`config.mk`:
```
export PLATFORM = ihp-sg13g2
export DESIGN_NAME = mux_4_to_1
export DESIGN_NICKNAME = d
export VERILOG_FILES = /design/src/rtl/mux_pkg.sv /design/src/rtl/mux_4_to_1_comb.sv /design/src/rtl/mux_4_to_1.sv
export SDC_FILE = /design/constraint.sdc
export NUM_CORES = 1
export LEC_CHECK = 0
export BUFFER_PORTS_ARGS = -buffer_cell sg13g2_buf_2
export CORE_AREA = 20 20 83 86
export CTS_BUF_LIST = sg13g2_buf_4 sg13g2_buf_8 sg13g2_buf_16
export DETAILED_ROUTE_END_ITERATION = 12
export DIE_AREA = 0 0 103 106
export PLACE_DENSITY = 0.34
export SLEW_MARGIN = 5
export SYNTH_ARGS = -nofsm -noshare
export SYNTH_HDL_FRONTEND = slang
export SYNTH_SLANG_ARGS = --single-unit
```
`constraint.sdc`:
```
create_clock -name clk -period 0.8 [get_ports clk]
set_input_delay 0.08 -clock clk [delete_from_list [all_inputs] [get_ports clk]]
set_output_delay 0.08 -clock clk [all_outputs]
set_load 0.05 [all_outputs]
```
`src/rtl/mux_pkg.sv`:
```
// Shared types and defaults for the 4-to-1 selector.
// Imported by the selector core and the registered top.
package mux_pkg;

    typedef enum logic [1:0] {
        SEL_D0 = 2'b00,
        SEL_D1 = 2'b01,
        SEL_D2 = 2'b10,
        SEL_D3 = 2'b11
    } sel_e;

    localparam int MUX_DEFAULT_WIDTH = 2;

endpackage

```
`src/rtl/mux_4_to_1_comb.sv`:
```
// Pure combinational 4-to-1 selector core.
// An unknown selector yields an unknown result in simulation.
module mux_4_to_1_comb
    import mux_pkg::*;
#(
    parameter int WIDTH = MUX_DEFAULT_WIDTH
) (
    input  logic [WIDTH-1:0] d0,
    input  logic [WIDTH-1:0] d1,
    input  logic [WIDTH-1:0] d2,
    input  logic [WIDTH-1:0] d3,
    input  logic [1:0]       sel,
    output logic [WIDTH-1:0] y
);

    sel_e sel_s;

    assign sel_s = sel_e'(sel);

    always_comb begin
        y = 'x;
        unique case (sel_s)
            SEL_D0: y = d0;
            SEL_D1: y = d1;
            SEL_D2: y = d2;
            SEL_D3: y = d3;
            default: y = 'x;
        endcase
    end

endmodule

```
`src/rtl/mux_4_to_1.sv`:
```
// 4-to-1 selector with a direct output and a one-cycle
// registered copy qualified by out_valid.
module mux_4_to_1
    import mux_pkg::*;
#(
    parameter int               WIDTH   = MUX_DEFAULT_WIDTH,
    parameter logic [WIDTH-1:0] RST_VAL = '0
) (
    input  logic             clk,
    input  logic             rst,
    input  logic [WIDTH-1:0] d0,
    input  logic [WIDTH-1:0] d1,
    input  logic [WIDTH-1:0] d2,
    input  logic [WIDTH-1:0] d3,
    input  logic [1:0]       sel,
    input  logic             in_valid,
    output logic [WIDTH-1:0] y,
    output logic [WIDTH-1:0] y_q,
    output logic             out_valid
);

    logic [WIDTH-1:0] sel_y;
    logic [WIDTH-1:0] data_d, data_q;
    logic             valid_d, valid_q;

    mux_4_to_1_comb #(
        .WIDTH(WIDTH)
    ) u_comb (
        .d0 (d0),
        .d1 (d1),
        .d2 (d2),
        .d3 (d3),
        .sel(sel),
        .y  (sel_y)
    );

    always_comb begin
        data_d  = data_q;
        valid_d = in_valid;
        if (in_valid) begin
            data_d = sel_y;
        end
    end

    always_ff @(posedge clk or posedge rst) begin
        if (rst) begin
            data_q  <= RST_VAL;
            valid_q <= 1'b0;
        end else begin
            data_q  <= data_d;
            valid_q <= valid_d;
        end
    end

    assign y         = sel_y;
    assign y_q       = data_q;
    assign out_valid = valid_q;

endmodule

```
# Word level (Yosys, flattened, before mapping)
# Cells that the tools add are included.
[word_totals]
inputBits = 13
regBits = 3
[op_classes]
n_mux = 1
n_eq_ne = 3
n_reduce_logical = 1
[ops]
columns = ["operator", "n"]
rows = [
  ["one-hot mux 2 bit (4 select lines)", 1],
  ["== test 2 bit, second input constant", 2],
  ["== test 2 x 1 -> 1 bit, second input constant", 1],
  ["zero test 2 bit", 1],
]

# Logic depth before layout (Yosys ltp)
# Gate-level depths: netlist of run 1.
[depth]
ltp_word = 2
depth_mapped = 3
depth_no_buf = 3

# Modules after synthesis
# A second synthesis of run 1 with hierarchy kept.
[unflattened]
hier_cells = 8
area_unflattened_um2 = 264.9
[modules_own_cells]
columns = ["mod", "area_each_um2", "cells_each", "seq_area_each_um2", "instances"]
rows = [
  ["mux_4_to_1", 188.7, 6, 147.0, 1],
  ["mux_4_to_1_comb", 76.2, 2, 0.0, 1],
]

# Worst setup path after synthesis of run 1
# Ideal clock, no wire load.
[synth_timing]
kind = "flip-flop to flip-flop"
startpoint = "reg y_q[0] (netlist name)"
endpoint = "reg data_q[0], in the netlist y_q[0]"
period_less_slack_ps = 568
path_slack_ps = 232
arrival_ps = 441
path_stages_with_launch = 3
n_path_buf = 0
cell_sequence = "dfrbpq_1 > inv_1 > o21ai_1"
[synth_lines]
columns = ["element", "line", "text"]
rows = [
  ["end signal, assigned", "mux_4_to_1.sv:50", "data_q <= data_d;"],
  ["end, declared", "mux_4_to_1.sv:23", "logic [WIDTH-1:0] data_d, data_q;"],
]

# Worst setup path after layout of run 1
[layout_timing]
startpoint = "in sel[0]"
endpoint = "out y[1]"
[layout_via]
elab_chain_len = 2
word_cells_on_any_way = 5
classes_between = "eq/ne: 3; mux: 1; reduce/logical: 1"
[layout_lines]
columns = ["element", "line", "text"]
rows = [
  ["start, declared", "mux_4_to_1.sv:15", "input logic [1:0] sel,"],
  ["== test 2 bit (tied with other cells)", "mux_4_to_1_comb.sv:22", "unique case (sel_s)"],
  ["one-hot mux 2 bit (4 select lines) *", "mux_4_to_1_comb.sv:22", ""],
  ["end, declared", "mux_4_to_1.sv:17", "output logic [WIDTH-1:0] y,"],
]
# Mark *: on every way between the ends. The rest lies on a longest branch, timed or not.

==> impl_results.html, run 1 <==
<table>
<tr><th>Metric</th><th>Value</th></tr>
<tr><th colspan="2">Clock network</th></tr>
<tr><td>Clock tree from TritonCTS</td><td>built</td></tr>
<tr><td>Clock latency of the later-clocked register in the worst-skew pair</td><td>roughly 0.15 ns</td></tr>
<tr><td>Clock transition at path regs</td><td>0.03 ns</td></tr>
<tr><td>Bufs on Longest Clock Path</td><td>2</td></tr>
<tr><td>Depth of the CTS H-tree</td><td>1</td></tr>
<tr><td>PostCTS Resize Cnt</td><td>0</td></tr>
<tr><td>Clk Tree Root Cell</td><td>sg13g2_buf_4</td></tr>
<tr><td>Postcts setup bufs</td><td>0</td></tr>
<tr><td>Sink count of the clock tree</td><td>3</td></tr>
<tr><td>Number of buffers inserted during clock tree synthesis</td><td>3</td></tr>
<tr><td>CTS Hold Buffers Added</td><td>0</td></tr>
<tr><th colspan="2">STA</th></tr>
<tr><td>Clock Skew</td><td>0 ns</td></tr>
<tr><td>Final period utilization</td><td>0.873</td></tr>
<tr><td>Fmax</td><td>1.43 GHz</td></tr>
<tr><td>Worst slew pin tran</td><td>0.118 ns</td></tr>
<tr><td>Setup repair after global routing missed its margin</td><td>no</td></tr>
<tr><td>Slew headroom</td><td>0.953</td></tr>
<tr><td>Setup violation total in the final timing report</td><td>0</td></tr>
<tr><td>Period minus WS final</td><td>0.699 ns</td></tr>
<tr><td>Number of max-fanout violations in the final report</td><td>0</td></tr>
<tr><td>Setup_tns</td><td>0 ns</td></tr>
<tr><td>Max-slew violation count</td><td>0</td></tr>
<tr><td>Final hold vios</td><td>0</td></tr>
<tr><th colspan="2">Drt</th></tr>
<tr><td>Total via count in the routed design</td><td>197</td></tr>
<tr><td>Wire length after detailed routing</td><td>1.04 mm</td></tr>
<tr><td>Antenna violation net count after detailed routing</td><td>0</td></tr>
<tr><td>Remaining routing DRC violations</td><td>0</td></tr>
<tr><td>Routed wire length per instance</td><td>approximately 27 um</td></tr>
<tr><td>Via density</td><td>5.05</td></tr>
<tr><td>First-pass DRT Iterations</td><td>3</td></tr>
<tr><td>Detailed Route Iter0 Violations</td><td>9</td></tr>
<tr><th colspan="2">Setup path</th></tr>
<tr><td>Critical Path Fanout Max</td><td>4</td></tr>
<tr><td>Worst r2r path cells</td><td>2</td></tr>
<tr><td>Worst setup path category</td><td>primary input to primary output</td></tr>
<tr><td>Capture point of the worst reg-to-reg path</td><td>y_q[0]</td></tr>
<tr><td>Slack of the worst reg-to-reg path</td><td>0.38 ns</td></tr>
<tr><td>Required time at the endpoint of the critical path</td><td>between 0.7 and 0.8 ns</td></tr>
<tr><td>Crit end category</td><td>primary output</td></tr>
<tr><td>Critical R2R Launch</td><td>y_q[0]</td></tr>
<tr><td>Launching element type of the critical path</td><td>primary input</td></tr>
<tr><td>Arrival time of data at the critical path endpoint</td><td>0.62 ns</td></tr>
<tr><th colspan="2">GRT</th></tr>
<tr><td>Overflow after GRT</td><td>0</td></tr>
<tr><td>Overall routing resource usage</td><td>0.0144</td></tr>
<tr><td>Metal4 Use GR</td><td>0</td></tr>
<tr><td>Most Used Layer, Global Route</td><td>Metal3</td></tr>
<tr><td>Via count of the first global-routing pass</td><td>between 200 and 250</td></tr>
<tr><td>First-pass GRT wire length</td><td>about 1.5 mm</td></tr>
<tr><td>Antenna violations before repair</td><td>0</td></tr>
<tr><td>Metal2 global-route usage</td><td>0.0280</td></tr>
<tr><td>Largest net degree at the start of global routing</td><td>6</td></tr>
<tr><td>Metal3 capacity usage during global routing</td><td>0.0290</td></tr>
<tr><th colspan="2">Power</th></tr>
<tr><td>Worst VDD drop</td><td>roughly 1 mV</td></tr>
<tr><td>Leakage</td><td>0.203 uW</td></tr>
<tr><td>Power per standard cell area</td><td>~1000 mW/mm2</td></tr>
<tr><th colspan="2">Placed design</th></tr>
<tr><td>Detail Placement HPWL</td><td>906 um</td></tr>
<tr><td>Placed cell areas</td><td>488 um2</td></tr>
<tr><td>Final GP Congestion</td><td>0.539</td></tr>
<tr><td>Count of port buffers added during placement</td><td>17</td></tr>
<tr><th colspan="2">Logic synthesis</th></tr>
<tr><td>Number of warning messages in the yosys log</td><td>1</td></tr>
<tr><td>Synth top area share</td><td>0.440</td></tr>
<tr><td>Commonest cells in the synthesized netlist</td><td>sg13g2_mux2_1 (4), sg13g2_dfrbpq_1 (3), sg13g2_inv_1 (3)</td></tr>
<tr><td>Synth Register Bits</td><td>3</td></tr>
<tr><td>Average cell area after synthesis</td><td>18.5 um2</td></tr>
<tr><td>Post-synth design cell area</td><td>~330 um2</td></tr>
<tr><td>Most used flip-flop cell after synthesis</td><td>sg13g2_dfrbpq_1</td></tr>
<tr><td>Count of distinct cell types in the synthesized netlist</td><td>8</td></tr>
<tr><td>Syn_nets</td><td>31</td></tr>
<tr><td>Portion of the post-synthesis area used by sequential elements</td><td>0.440</td></tr>
<tr><td>Number of standard cells after synthesis</td><td>18</td></tr>
<tr><td>Cell type contributing the most total cell area after synthesis</td><td>sg13g2_dfrbpq_1</td></tr>
<tr><td>Top post-synthesis cells by area</td><td>sg13g2_dfrbpq_1 (44%), sg13g2_mux2_1 (22%), sg13g2_mux2_2 (12%)</td></tr>
<tr><td>Most instantiated library cell after synthesis</td><td>sg13g2_mux2_1</td></tr>
<tr><th colspan="2">Final layout</th></tr>
<tr><td>Area delta synth-&gt;final</td><td>60.9%</td></tr>
<tr><td>Fraction of layout cells with a size suffix above 1</td><td>0.564</td></tr>
<tr><td>Antenna diode instance count</td><td>0</td></tr>
<tr><td>Final Instance Area</td><td>537 um2</td></tr>
<tr><td>Post-layout net count</td><td>53</td></tr>
<tr><th colspan="2">Die</th></tr>
<tr><td>Die outline area</td><td>0.0109 mm2</td></tr>
<tr><td>Starting density of the core</td><td>0.0885</td></tr>
<tr><td>Floorplan core area</td><td>0.00377 mm2</td></tr>
<tr><td>Die width</td><td>103 um</td></tr>
<tr><td>Number of tap cells added at floorplan</td><td>0</td></tr>
<tr><td>Boundary Pins</td><td>18</td></tr>
<tr><td>Die Ht</td><td>106 um</td></tr>
<tr><td>Number of placement rows</td><td>16</td></tr>
<tr><th colspan="2">Min path</th></tr>
<tr><td>Type of the worst min-delay path</td><td>primary input to flip-flop</td></tr>
<tr><td>Hold Path End</td><td>out_valid</td></tr>
<tr><td>Cells on Worst Hold Path</td><td>1</td></tr>
<tr><td>Hold_sp</td><td>in_valid</td></tr>
<tr><th colspan="2">Job</th></tr>
<tr><td>Max-Cap Viols</td><td>0</td></tr>
<tr><th colspan="2">Status</th></tr>
<tr><td>Run status</td><td>finished clean</td></tr>
</table>
-- logic make-up (layout without fill, tap and decap cells) --
group | after synthesis | after routing | share of synthesized area
AO/OA/AOI/OAI | 4 | 4 | 0.119
buffers and inverters | 3 | 24 | 0.0489
flip-flops | 3 | 3 | 0.440
multiplexers | 6 | 6 | 0.337
AND/OR/NAND/NOR | 2 | 2 | 0.0544
-- cell type report --
class	count	area, um2
clock buffer	3	43.5
sequential	3	147
timing repair buffer	17	154
clock inverter	1	5.44
inverter	3	16.3
multi-input combinational	12	171
fill	294	3240
-- worst max-delay path, cell delays in order --
cell,delay (ns)
sg13g2_buf_2,0.08
sg13g2_mux2_1,0.18
sg13g2_mux2_2,0.14
sg13g2_buf_2,0.14
-- flip-flops by register name (all words and copies together), names as in the netlist --
name and count:
y_q 2, out_valid 1
-- power breakdown --
part | total, uW | internal, uW | switching (uW)
Clock | 194 | 140 | 53.9
Sequential | 221 | 218 | 3.42
Combinational | 122 | 51.4 | 70.5
-- per-stage QoR --
stage,utilization,setup WS [ns],hold WS (ns),power (uW),cells
after floorplan,-,0.232,0.112,298,18
after global placement,0.129,0.0985,0.205,347,35
after detailed placement,0.129,0.0923,0.206,348,35
after CTS,0.142,0.0899,0.0445,544,39
after global routing,0.142,0.0702,0.0467,566,39
final,0.142,0.101,0.0428,537,39
-- worst max-delay path by stage --
stage,start,to,slack (ns),depth (start not counted)
floorplan,y_q[0],y_q[0],0.23,2
global placement,sel[0],y[1],0.1,4
detailed placement,sel[0],y[1],0.09,4
CTS,sel[0],y[1],0.09,4
global route,sel[0],y[1],0.07,4
finish,sel[0],y[1],0.10,4
-- per-layer routing --
| layer | wire length (um) | up-vias | part of all wire |
|---|---|---|---|
| Metal5 | 0 | - | 0 |
| Metal3 | 615 | 0 | 0.59 |
| Metal4 | 0 | 0 | 0 |
| Metal1 | - | 108 | - |
| Metal2 | 428 | 89 | 0.41 |
-- cells in the final DEF (no fill, tap or decap) --
cell type | Yosys | routed
sg13g2_a22oi_1 | 2 | 2
sg13g2_dfrbpq_1 | 3 | 3
sg13g2_mux2_1 | 4 | 4
sg13g2_o21ai_1 | 2 | 2
sg13g2_buf_2 | 0 | 17
sg13g2_mux2_2 | 2 | 2
sg13g2_and2_1 | 1 | 1
sg13g2_buf_4 | 0 | 3
sg13g2_nor2b_1 | 1 | 1
sg13g2_inv_1 | 3 | 4
Power figures use the tool's default switching activity.
==> run 2, diff against run 1 <==
- MAX_ROUTING_LAYER: not set -> Metal4
==> impl_results.html, run 2 (synthesis results as in run 1) <==
<table>
<tr><th>Metric</th><th>Value</th></tr>
<tr><th colspan="2">Clock network</th></tr>
<tr><td>CTS Hold Buffers Added</td><td>0 (unchanged)</td></tr>
<tr><td>Clock tree from TritonCTS</td><td>built</td></tr>
<tr><td>Clock latency of the later-clocked register in the worst-skew pair</td><td>0.15 ns (about the same)</td></tr>
<tr><td>Clk Tree Root Cell</td><td>sg13g2_buf_4</td></tr>
<tr><td>Bufs on Longest Clock Path</td><td>2 (unchanged)</td></tr>
<tr><td>PostCTS Resize Cnt</td><td>0 (unchanged)</td></tr>
<tr><td>Number of buffers inserted during clock tree synthesis</td><td>3 (unchanged)</td></tr>
<tr><td>Clock transition at path regs</td><td>0.03 ns (about the same)</td></tr>
<tr><td>Postcts setup bufs</td><td>0 (unchanged)</td></tr>
<tr><td>Sink count of the clock tree</td><td>3 (unchanged)</td></tr>
<tr><td>Depth of the CTS H-tree</td><td>1 (unchanged)</td></tr>
<tr><th colspan="2">STA</th></tr>
<tr><td>Worst slew pin tran</td><td>0.118 ns (unchanged)</td></tr>
<tr><td>Minimum setup slack in the final design</td><td>0.0993 ns (-0.00211 ns)</td></tr>
<tr><td>Max-slew violation count</td><td>0 (unchanged)</td></tr>
<tr><td>Setup violation total in the final timing report</td><td>0 (unchanged)</td></tr>
<tr><td>Final hold slack</td><td>0.0433 ns (+0.000478 ns)</td></tr>
<tr><td>Final hold vios</td><td>0 (unchanged)</td></tr>
<tr><td>Number of max-fanout violations in the final report</td><td>0 (unchanged)</td></tr>
<tr><td>Final period utilization</td><td>0.876 (+0.00264)</td></tr>
<tr><td>Fmax</td><td>1.43 GHz (-0.30%)</td></tr>
<tr><td>Setup_tns</td><td>0 ns (unchanged)</td></tr>
<tr><td>Slew headroom</td><td>0.953 (unchanged)</td></tr>
<tr><td>Period minus WS final</td><td>0.701 ns (+0.00211 ns)</td></tr>
<tr><td>Setup repair after global routing missed its margin</td><td>no</td></tr>
<tr><td>Clock Skew</td><td>0 ns (unchanged)</td></tr>
<tr><th colspan="2">Final layout</th></tr>
<tr><td>Fraction of layout cells with a size suffix above 1</td><td>0.564 (unchanged)</td></tr>
<tr><td>Antenna diode instance count</td><td>0 (unchanged)</td></tr>
<tr><td>Number of flip-flops under the largest register name</td><td>2 (unchanged)</td></tr>
<tr><td>Area delta synth-&gt;final</td><td>60.9% (unchanged)</td></tr>
<tr><td>Most frequent cells in the layout</td><td>sg13g2_buf_2 (17), sg13g2_mux2_1 (4), sg13g2_inv_1 (4)</td></tr>
<tr><td>Post-layout net count</td><td>53 (unchanged)</td></tr>
<tr><td>Most common cell after layout, fill and taps aside</td><td>sg13g2_buf_2</td></tr>
<tr><td>Filler-free cell count of the finished design</td><td>39 (unchanged)</td></tr>
<tr><th colspan="2">Drt</th></tr>
<tr><td>Total via count in the routed design</td><td>196 (-0.51%)</td></tr>
<tr><td>Remaining routing DRC violations</td><td>0 (unchanged)</td></tr>
<tr><td>Routed wire length per instance</td><td>26.7 um (about the same)</td></tr>
<tr><td>Wire length after detailed routing</td><td>1.04 mm (about the same)</td></tr>
<tr><td>Antenna violation net count after detailed routing</td><td>0 (unchanged)</td></tr>
<tr><td>Via density</td><td>5.03 (-0.51%)</td></tr>
<tr><td>First-pass DRT Iterations</td><td>3 (unchanged)</td></tr>
<tr><td>Detailed Route Iter0 Violations</td><td>4 (-5)</td></tr>
<tr><th colspan="2">Min path</th></tr>
<tr><td>Type of the worst min-delay path</td><td>primary input to flip-flop</td></tr>
<tr><th colspan="2">Setup path</th></tr>
<tr><td>Most used cell, CP</td><td>sg13g2_buf_2</td></tr>
<tr><td>Count of buffering cells on the critical path with inverters included</td><td>2 (unchanged)</td></tr>
<tr><td>Gate family responsible for the most delay along the worst path</td><td>multiplexers</td></tr>
<tr><td>Critical Path Fanout Max</td><td>4 (unchanged)</td></tr>
<tr><td>Critical-path top delay cell</td><td>sg13g2_mux2_1</td></tr>
<tr><td>Launching element type of the critical path</td><td>primary input</td></tr>
<tr><td>Required time at the endpoint of the critical path</td><td>0.72 ns (about the same)</td></tr>
<tr><td>Arrival time of data at the critical path endpoint</td><td>0.62 ns (about the same)</td></tr>
<tr><td>Cell chain of the critical path</td><td>buf_2 -&gt; mux2_1 -&gt; mux2_2 -&gt; buf_2</td></tr>
<tr><td>Crit end category</td><td>primary output</td></tr>
<tr><td>Worst setup path category</td><td>primary input to primary output</td></tr>
<tr><td>Largest stage delay on the critical path</td><td>0.18 ns (about the same)</td></tr>
<tr><th colspan="2">GRT</th></tr>
<tr><td>Antenna violations before repair</td><td>0 (unchanged)</td></tr>
<tr><td>Overflow after GRT</td><td>0 (unchanged)</td></tr>
<tr><td>Via count of the first global-routing pass</td><td>214 (+1.9%)</td></tr>
<tr><td>Largest net degree at the start of global routing</td><td>6 (unchanged)</td></tr>
<tr><td>Overall routing resource usage</td><td>0.0200 (+0.00568)</td></tr>
<tr><td>First-pass GRT wire length</td><td>1.44 mm (-1.4%)</td></tr>
<tr><th colspan="2">Die</th></tr>
<tr><td>Number of tap cells added at floorplan</td><td>0 (unchanged)</td></tr>
<tr><td>Die width</td><td>103 um (unchanged)</td></tr>
<tr><td>Die Ht</td><td>106 um (unchanged)</td></tr>
<tr><td>Starting density of the core</td><td>0.0885 (unchanged)</td></tr>
<tr><td>Floorplan core area</td><td>0.00377 mm2 (unchanged)</td></tr>
<tr><td>Boundary Pins</td><td>18 (unchanged)</td></tr>
<tr><td>Die outline area</td><td>0.0109 mm2 (unchanged)</td></tr>
<tr><td>Number of placement rows</td><td>16 (unchanged)</td></tr>
<tr><th colspan="2">Placed design</th></tr>
<tr><td>Final GP Congestion</td><td>0.669 (+24%)</td></tr>
<tr><td>Count of port buffers added during placement</td><td>17 (unchanged)</td></tr>
<tr><td>Setup slack at placement</td><td>0.0923 ns (unchanged)</td></tr>
<tr><td>Placed Cells</td><td>35 (unchanged)</td></tr>
<tr><td>Detail Placement HPWL</td><td>906 um (unchanged)</td></tr>
<tr><th colspan="2">Job</th></tr>
<tr><td>Max-Cap Viols</td><td>0 (unchanged)</td></tr>
<tr><th colspan="2">Power</th></tr>
<tr><td>Worst VDD drop</td><td>1.00 mV (+0.84%)</td></tr>
<tr><td>Power per standard cell area</td><td>1000 mW/mm2 (about the same)</td></tr>
<tr><td>Leakage</td><td>0.203 uW (unchanged)</td></tr>
<tr><td>Tot Pwr</td><td>537 uW (about the same)</td></tr>
<tr><th colspan="2">Status</th></tr>
<tr><td>Run status</td><td>finished clean</td></tr>
</table>
## run 2: cell counts in the layout (fill, tap and decap cells not counted)
Identical to the previous run, type by type.
## run 2: path summary, 6_finish.rpt
kind                            startpoint        end  slack, ns  cells past startpoint
worst max-delay path                sel[0]       y[1]        0.1                      4
worst min-delay path              in_valid  out_valid       0.04                      1
worst min register to register      y_q[1]     y_q[1]       0.29                      2
min in group asynchronous              rst  out_valid       0.18                      2
worst max register to register      y_q[0]     y_q[0]       0.38                      2
max in group asynchronous              rst     y_q[1]       0.60                      2
## run 2: through the flow
stage | area (um2) | util
after floorplan | 334 | -
after global placement | 488 | 0.129
after detailed placement | 488 | 0.129
after CTS | 537 | 0.142
after global routing | 537 | 0.142
final | 537 | 0.142
## run 2: layout make-up
class	count	area (um2)
Clock buffer	3	43.5
Inverter	3	16.3
Timing Repair Buffer	17	154
Clock inverter	1	5.44
Fill cell	294	3240
Sequential cell	3	147
Multi-Input combinational cell	12	171
## run 2: power breakdown
group	internal, uW	total (uW)	switching, uW
Clock	140	194	53.8
Sequential	218	221	3.42
Combinational	51.5	123	71.0
## run 2: layer usage
| metal | up-vias | global-route usage | wire length (um) |
|---|---|---|---|
| Metal1 | 108 | - | - |
| Metal2 | 88 | 0.0271 | 427 |
| Metal3 | 0 | 0.0293 | 614 |
| Metal4 | 0 | 0 | 0 |
| Metal5 | - | - | 0 |
==> run 3, diff against run 2 <==
- SETUP_SLACK_MARGIN: not set -> 0.2
==> impl_results.html, run 3 (synthesis results as in run 1) <==
<table>
<tr><th>Metric</th><th>Value</th></tr>
<tr><th colspan="2">Status</th></tr>
<tr><td>Run status</td><td>finished clean</td></tr>
<tr><th colspan="2">Setup path</th></tr>
<tr><td>Worst setup endpoint</td><td>y[1]</td></tr>
<tr><td>Largest stage delay on the critical path</td><td>0.16 ns (-0.02 ns)</td></tr>
<tr><td>Cell chain of the critical path</td><td>buf_16 -&gt; mux2_1 -&gt; mux2_2 -&gt; buf_8</td></tr>
<tr><td>Launching element type of the critical path</td><td>primary input</td></tr>
<tr><td>Beginning of the critical path</td><td>sel[0]</td></tr>
<tr><td>Required time at the endpoint of the critical path</td><td>0.72 ns (about the same)</td></tr>
<tr><td>Crit end category</td><td>primary output</td></tr>
<tr><td>Gate family responsible for the most delay along the worst path</td><td>multiplexers</td></tr>
<tr><td>Critical path depth in cells</td><td>4 (unchanged)</td></tr>
<tr><td>Arrival time of data at the critical path endpoint</td><td>0.54 ns (-0.08 ns)</td></tr>
<tr><td>Count of buffering cells on the critical path with inverters included</td><td>2 (unchanged)</td></tr>
<tr><td>Worst setup path category</td><td>primary input to primary output</td></tr>
<tr><td>Critical-path top delay cell</td><td>sg13g2_mux2_1</td></tr>
<tr><td>Critical Path Fanout Max</td><td>4 (unchanged)</td></tr>
<tr><td>Capture point of the worst reg-to-reg path</td><td>y_q[0]</td></tr>
<tr><td>Slack of the worst reg-to-reg path</td><td>0.38 ns (about the same)</td></tr>
<tr><td>Worst r2r path cells</td><td>2 (unchanged)</td></tr>
<tr><td>Critical R2R Launch</td><td>y_q[0]</td></tr>
<tr><th colspan="2">Final layout</th></tr>
<tr><td>Post-layout net count</td><td>57 (+7.5%)</td></tr>
<tr><td>Fillers</td><td>289 (-1.7%)</td></tr>
<tr><td>Register area</td><td>147 um2 (unchanged)</td></tr>
<tr><td>Number of flip-flops under the largest register name</td><td>2 (unchanged)</td></tr>
<tr><td>Final core utilization</td><td>0.167 (+0.0250)</td></tr>
<tr><td>Most common cell after layout, fill and taps aside</td><td>sg13g2_buf_2</td></tr>
<tr><td>Fraction of layout cells with a size suffix above 1</td><td>0.512 (-0.0525)</td></tr>
<tr><td>Most frequent cells in the layout</td><td>sg13g2_buf_2 (14), sg13g2_mux2_1 (4), sg13g2_inv_1 (4), sg13g2_buf_1 (4)</td></tr>
<tr><td>Final Instance Area</td><td>631 um2 (+18%)</td></tr>
<tr><td>Filler-free cell count of the finished design</td><td>43 (+10%)</td></tr>
<tr><td>Area delta synth-&gt;final</td><td>89.1%</td></tr>
<tr><td>Total area of multi-input combinational cells</td><td>171 um2 (unchanged)</td></tr>
<tr><td>Antenna diode instance count</td><td>0 (unchanged)</td></tr>
<tr><th colspan="2">GRT</th></tr>
<tr><td>Metal2 global-route usage</td><td>0.0290 (+0.00184)</td></tr>
<tr><td>Largest net degree at the start of global routing</td><td>6 (unchanged)</td></tr>
<tr><td>Metal3 capacity usage during global routing</td><td>0.0296 (+0.000329)</td></tr>
<tr><td>Antenna violations before repair</td><td>0 (unchanged)</td></tr>
<tr><td>Overall routing resource usage</td><td>0.0207 (+0.000677)</td></tr>
<tr><td>Most Used Layer, Global Route</td><td>Metal3</td></tr>
<tr><td>First-pass GRT wire length</td><td>1.50 mm (+4.4%)</td></tr>
<tr><td>Metal4 Use GR</td><td>0 (unchanged)</td></tr>
<tr><td>Via count of the first global-routing pass</td><td>223 (+4.2%)</td></tr>
<tr><td>Overflow after GRT</td><td>0 (unchanged)</td></tr>
<tr><th colspan="2">Power</th></tr>
<tr><td>Fraction of power spent switching nets</td><td>0.233 (-0.00548)</td></tr>
<tr><td>Tot Pwr</td><td>567 uW (+5.5%)</td></tr>
<tr><td>Net switching power of the design</td><td>132 uW (+3.1%)</td></tr>
<tr><td>Int Power</td><td>434 uW (+6.2%)</td></tr>
<tr><td>Relative contribution of sequential cells to total power</td><td>0.390 (-0.021)</td></tr>
<tr><td>Clock group share of total power</td><td>0.342 (-0.019)</td></tr>
<tr><td>Leakage</td><td>0.199 uW (-2.0%)</td></tr>
<tr><td>Power per standard cell area</td><td>897 mW/mm2 (-10%)</td></tr>
<tr><td>Worst VDD drop</td><td>0.721 mV (-28%)</td></tr>
<tr><td>Share of power burned in combinational logic</td><td>0.268 (+0.040)</td></tr>
<tr><th colspan="2">Die</th></tr>
<tr><td>Boundary Pins</td><td>18 (unchanged)</td></tr>
<tr><td>Floorplan core area</td><td>0.00377 mm2 (unchanged)</td></tr>
<tr><td>Number of tap cells added at floorplan</td><td>0 (unchanged)</td></tr>
<tr><td>Die width</td><td>103 um (unchanged)</td></tr>
<tr><td>Die outline area</td><td>0.0109 mm2 (unchanged)</td></tr>
<tr><td>Die Ht</td><td>106 um (unchanged)</td></tr>
<tr><td>Starting density of the core</td><td>0.0885 (unchanged)</td></tr>
<tr><td>Number of placement rows</td><td>16 (unchanged)</td></tr>
<tr><th colspan="2">STA</th></tr>
<tr><td>Setup violation total in the final timing report</td><td>0 (unchanged)</td></tr>
<tr><td>Clock Skew</td><td>0 ns (unchanged)</td></tr>
<tr><td>Final hold vios</td><td>0 (unchanged)</td></tr>
<tr><td>Max-slew violation count</td><td>0 (unchanged)</td></tr>
<tr><td>Fmax</td><td>1.62 GHz (+14%)</td></tr>
<tr><td>Setup_tns</td><td>0 ns (unchanged)</td></tr>
<tr><td>Worst slew pin tran</td><td>0.115 ns (-0.00250 ns)</td></tr>
<tr><td>Setup repair after global routing missed its margin</td><td>yes</td></tr>
<tr><td>Slew headroom</td><td>0.954 (+0.000995)</td></tr>
<tr><td>Number of max-fanout violations in the final report</td><td>0 (unchanged)</td></tr>
<tr><td>Period minus WS final</td><td>0.616 ns (-0.0843 ns)</td></tr>
<tr><td>Final period utilization</td><td>0.771 (-0.105)</td></tr>
<tr><th colspan="2">Drt</th></tr>
<tr><td>Antenna violation net count after detailed routing</td><td>0 (unchanged)</td></tr>
<tr><td>Detailed Route Iter0 Violations</td><td>3 (-1)</td></tr>
<tr><td>Routed wire length per instance</td><td>25.0 um (-6.3%)</td></tr>
<tr><td>Total via count in the routed design</td><td>203 (+3.6%)</td></tr>
<tr><td>Remaining routing DRC violations</td><td>0 (unchanged)</td></tr>
<tr><td>Amount of wire on Metal4 after detailed routing</td><td>0 um (unchanged)</td></tr>
<tr><td>Via density</td><td>4.72 (-6.1%)</td></tr>
<tr><td>First-pass DRT Iterations</td><td>2 (-1)</td></tr>
<tr><td>Post-route Metal2 wirelength</td><td>462 um (+8.2%)</td></tr>
<tr><td>Routed Metal3 length</td><td>615 um (+0.16%)</td></tr>
<tr><td>Wire length after detailed routing</td><td>1.08 mm (+3.4%)</td></tr>
<tr><th colspan="2">Clock network</th></tr>
<tr><td>Clk Tree Root Cell</td><td>sg13g2_buf_4</td></tr>
<tr><td>Depth of the CTS H-tree</td><td>1 (unchanged)</td></tr>
<tr><td>Bufs on Longest Clock Path</td><td>2 (unchanged)</td></tr>
<tr><td>Clock transition at path regs</td><td>0.03 ns (about the same)</td></tr>
<tr><td>Clock tree from TritonCTS</td><td>built</td></tr>
<tr><td>Sink count of the clock tree</td><td>3 (unchanged)</td></tr>
<tr><td>CTS Hold Buffers Added</td><td>0 (unchanged)</td></tr>
<tr><td>Clock latency of the later-clocked register in the worst-skew pair</td><td>0.15 ns (about the same)</td></tr>
<tr><td>Number of buffers inserted during clock tree synthesis</td><td>3 (unchanged)</td></tr>
<tr><th colspan="2">Min path</th></tr>
<tr><td>Type of the worst min-delay path</td><td>primary input to flip-flop</td></tr>
<tr><th colspan="2">Placed design</th></tr>
<tr><td>Count of port buffers added during placement</td><td>17 (unchanged)</td></tr>
<tr><td>Detail Placement HPWL</td><td>906 um (unchanged)</td></tr>
<tr><td>Placed Cells</td><td>35 (unchanged)</td></tr>
<tr><td>Placed cell areas</td><td>488 um2 (unchanged)</td></tr>
<tr><td>Final GP Congestion</td><td>0.669 (unchanged)</td></tr>
<tr><th colspan="2">Job</th></tr>
<tr><td>Max-Cap Viols</td><td>0 (unchanged)</td></tr>
</table>
==> run 3: changes by cell type in the layout (fill, tap and decap cells not counted), sizes merged <==
cell  previous run  this run
buf             20        24
==> run 3: worst min-delay path by stage <==
stage | from | end | slack, ns | cells past startpoint
6_report | in_valid | out_valid | 0.05 | 1
4_1_cts | in_valid | out_valid | 0.04 | 1
3_3_place_gp | in_valid | out_valid | 0.20 | 1
2_1_floorplan | in_valid | out_valid | 0.11 | 0
3_5_place_dp | in_valid | out_valid | 0.21 | 1
5_1_grt | in_valid | out_valid | 0.04 | 1
==> run 3: power by group through the flow <==
stage / clock network [uW] / logic, uW / registers [uW]
2_1_floorplan: 0 / 51.1 / 247
3_3_place_gp: 0 / 124 / 223
3_5_place_dp: 0 / 125 / 222
4_1_cts: 197 / 153 / 221
5_1_grt: 212 / 161 / 222
6_report: 194 / 152 / 221
==> run 3: routing by layer <==
metal   vias to the layer above  share of wire
Metal5                        -              0
Metal4                        0              0
Metal3                        0           0.57
Metal2                       85           0.43
Metal1                      118              -
==> run 3: metrics by stage <==
step / setup WS, ns / hold slack, ns
final: 0.184 / 0.0458
after global placement: 0.0985 / 0.205
after global routing: 0.160 / 0.0443
after detailed placement: 0.0923 / 0.206
after floorplan: 0.232 / 0.112
after CTS: 0.178 / 0.0445
==> run 3: cell type report <==
cell class	instances	share of cell area
Inverter	3	0.0259
Clock buffer	3	0.0690
Sequential cell	3	0.233
Multi-Input combinational cell	12	0.270
Clock inverter	1	0.00862
Timing Repair Buffer	21	0.394
==> run 3: timing repair <==
item,CTS,global route
setup endpoints to repair,2,2
gates resized for setup,6,0
setup buffers,3,1
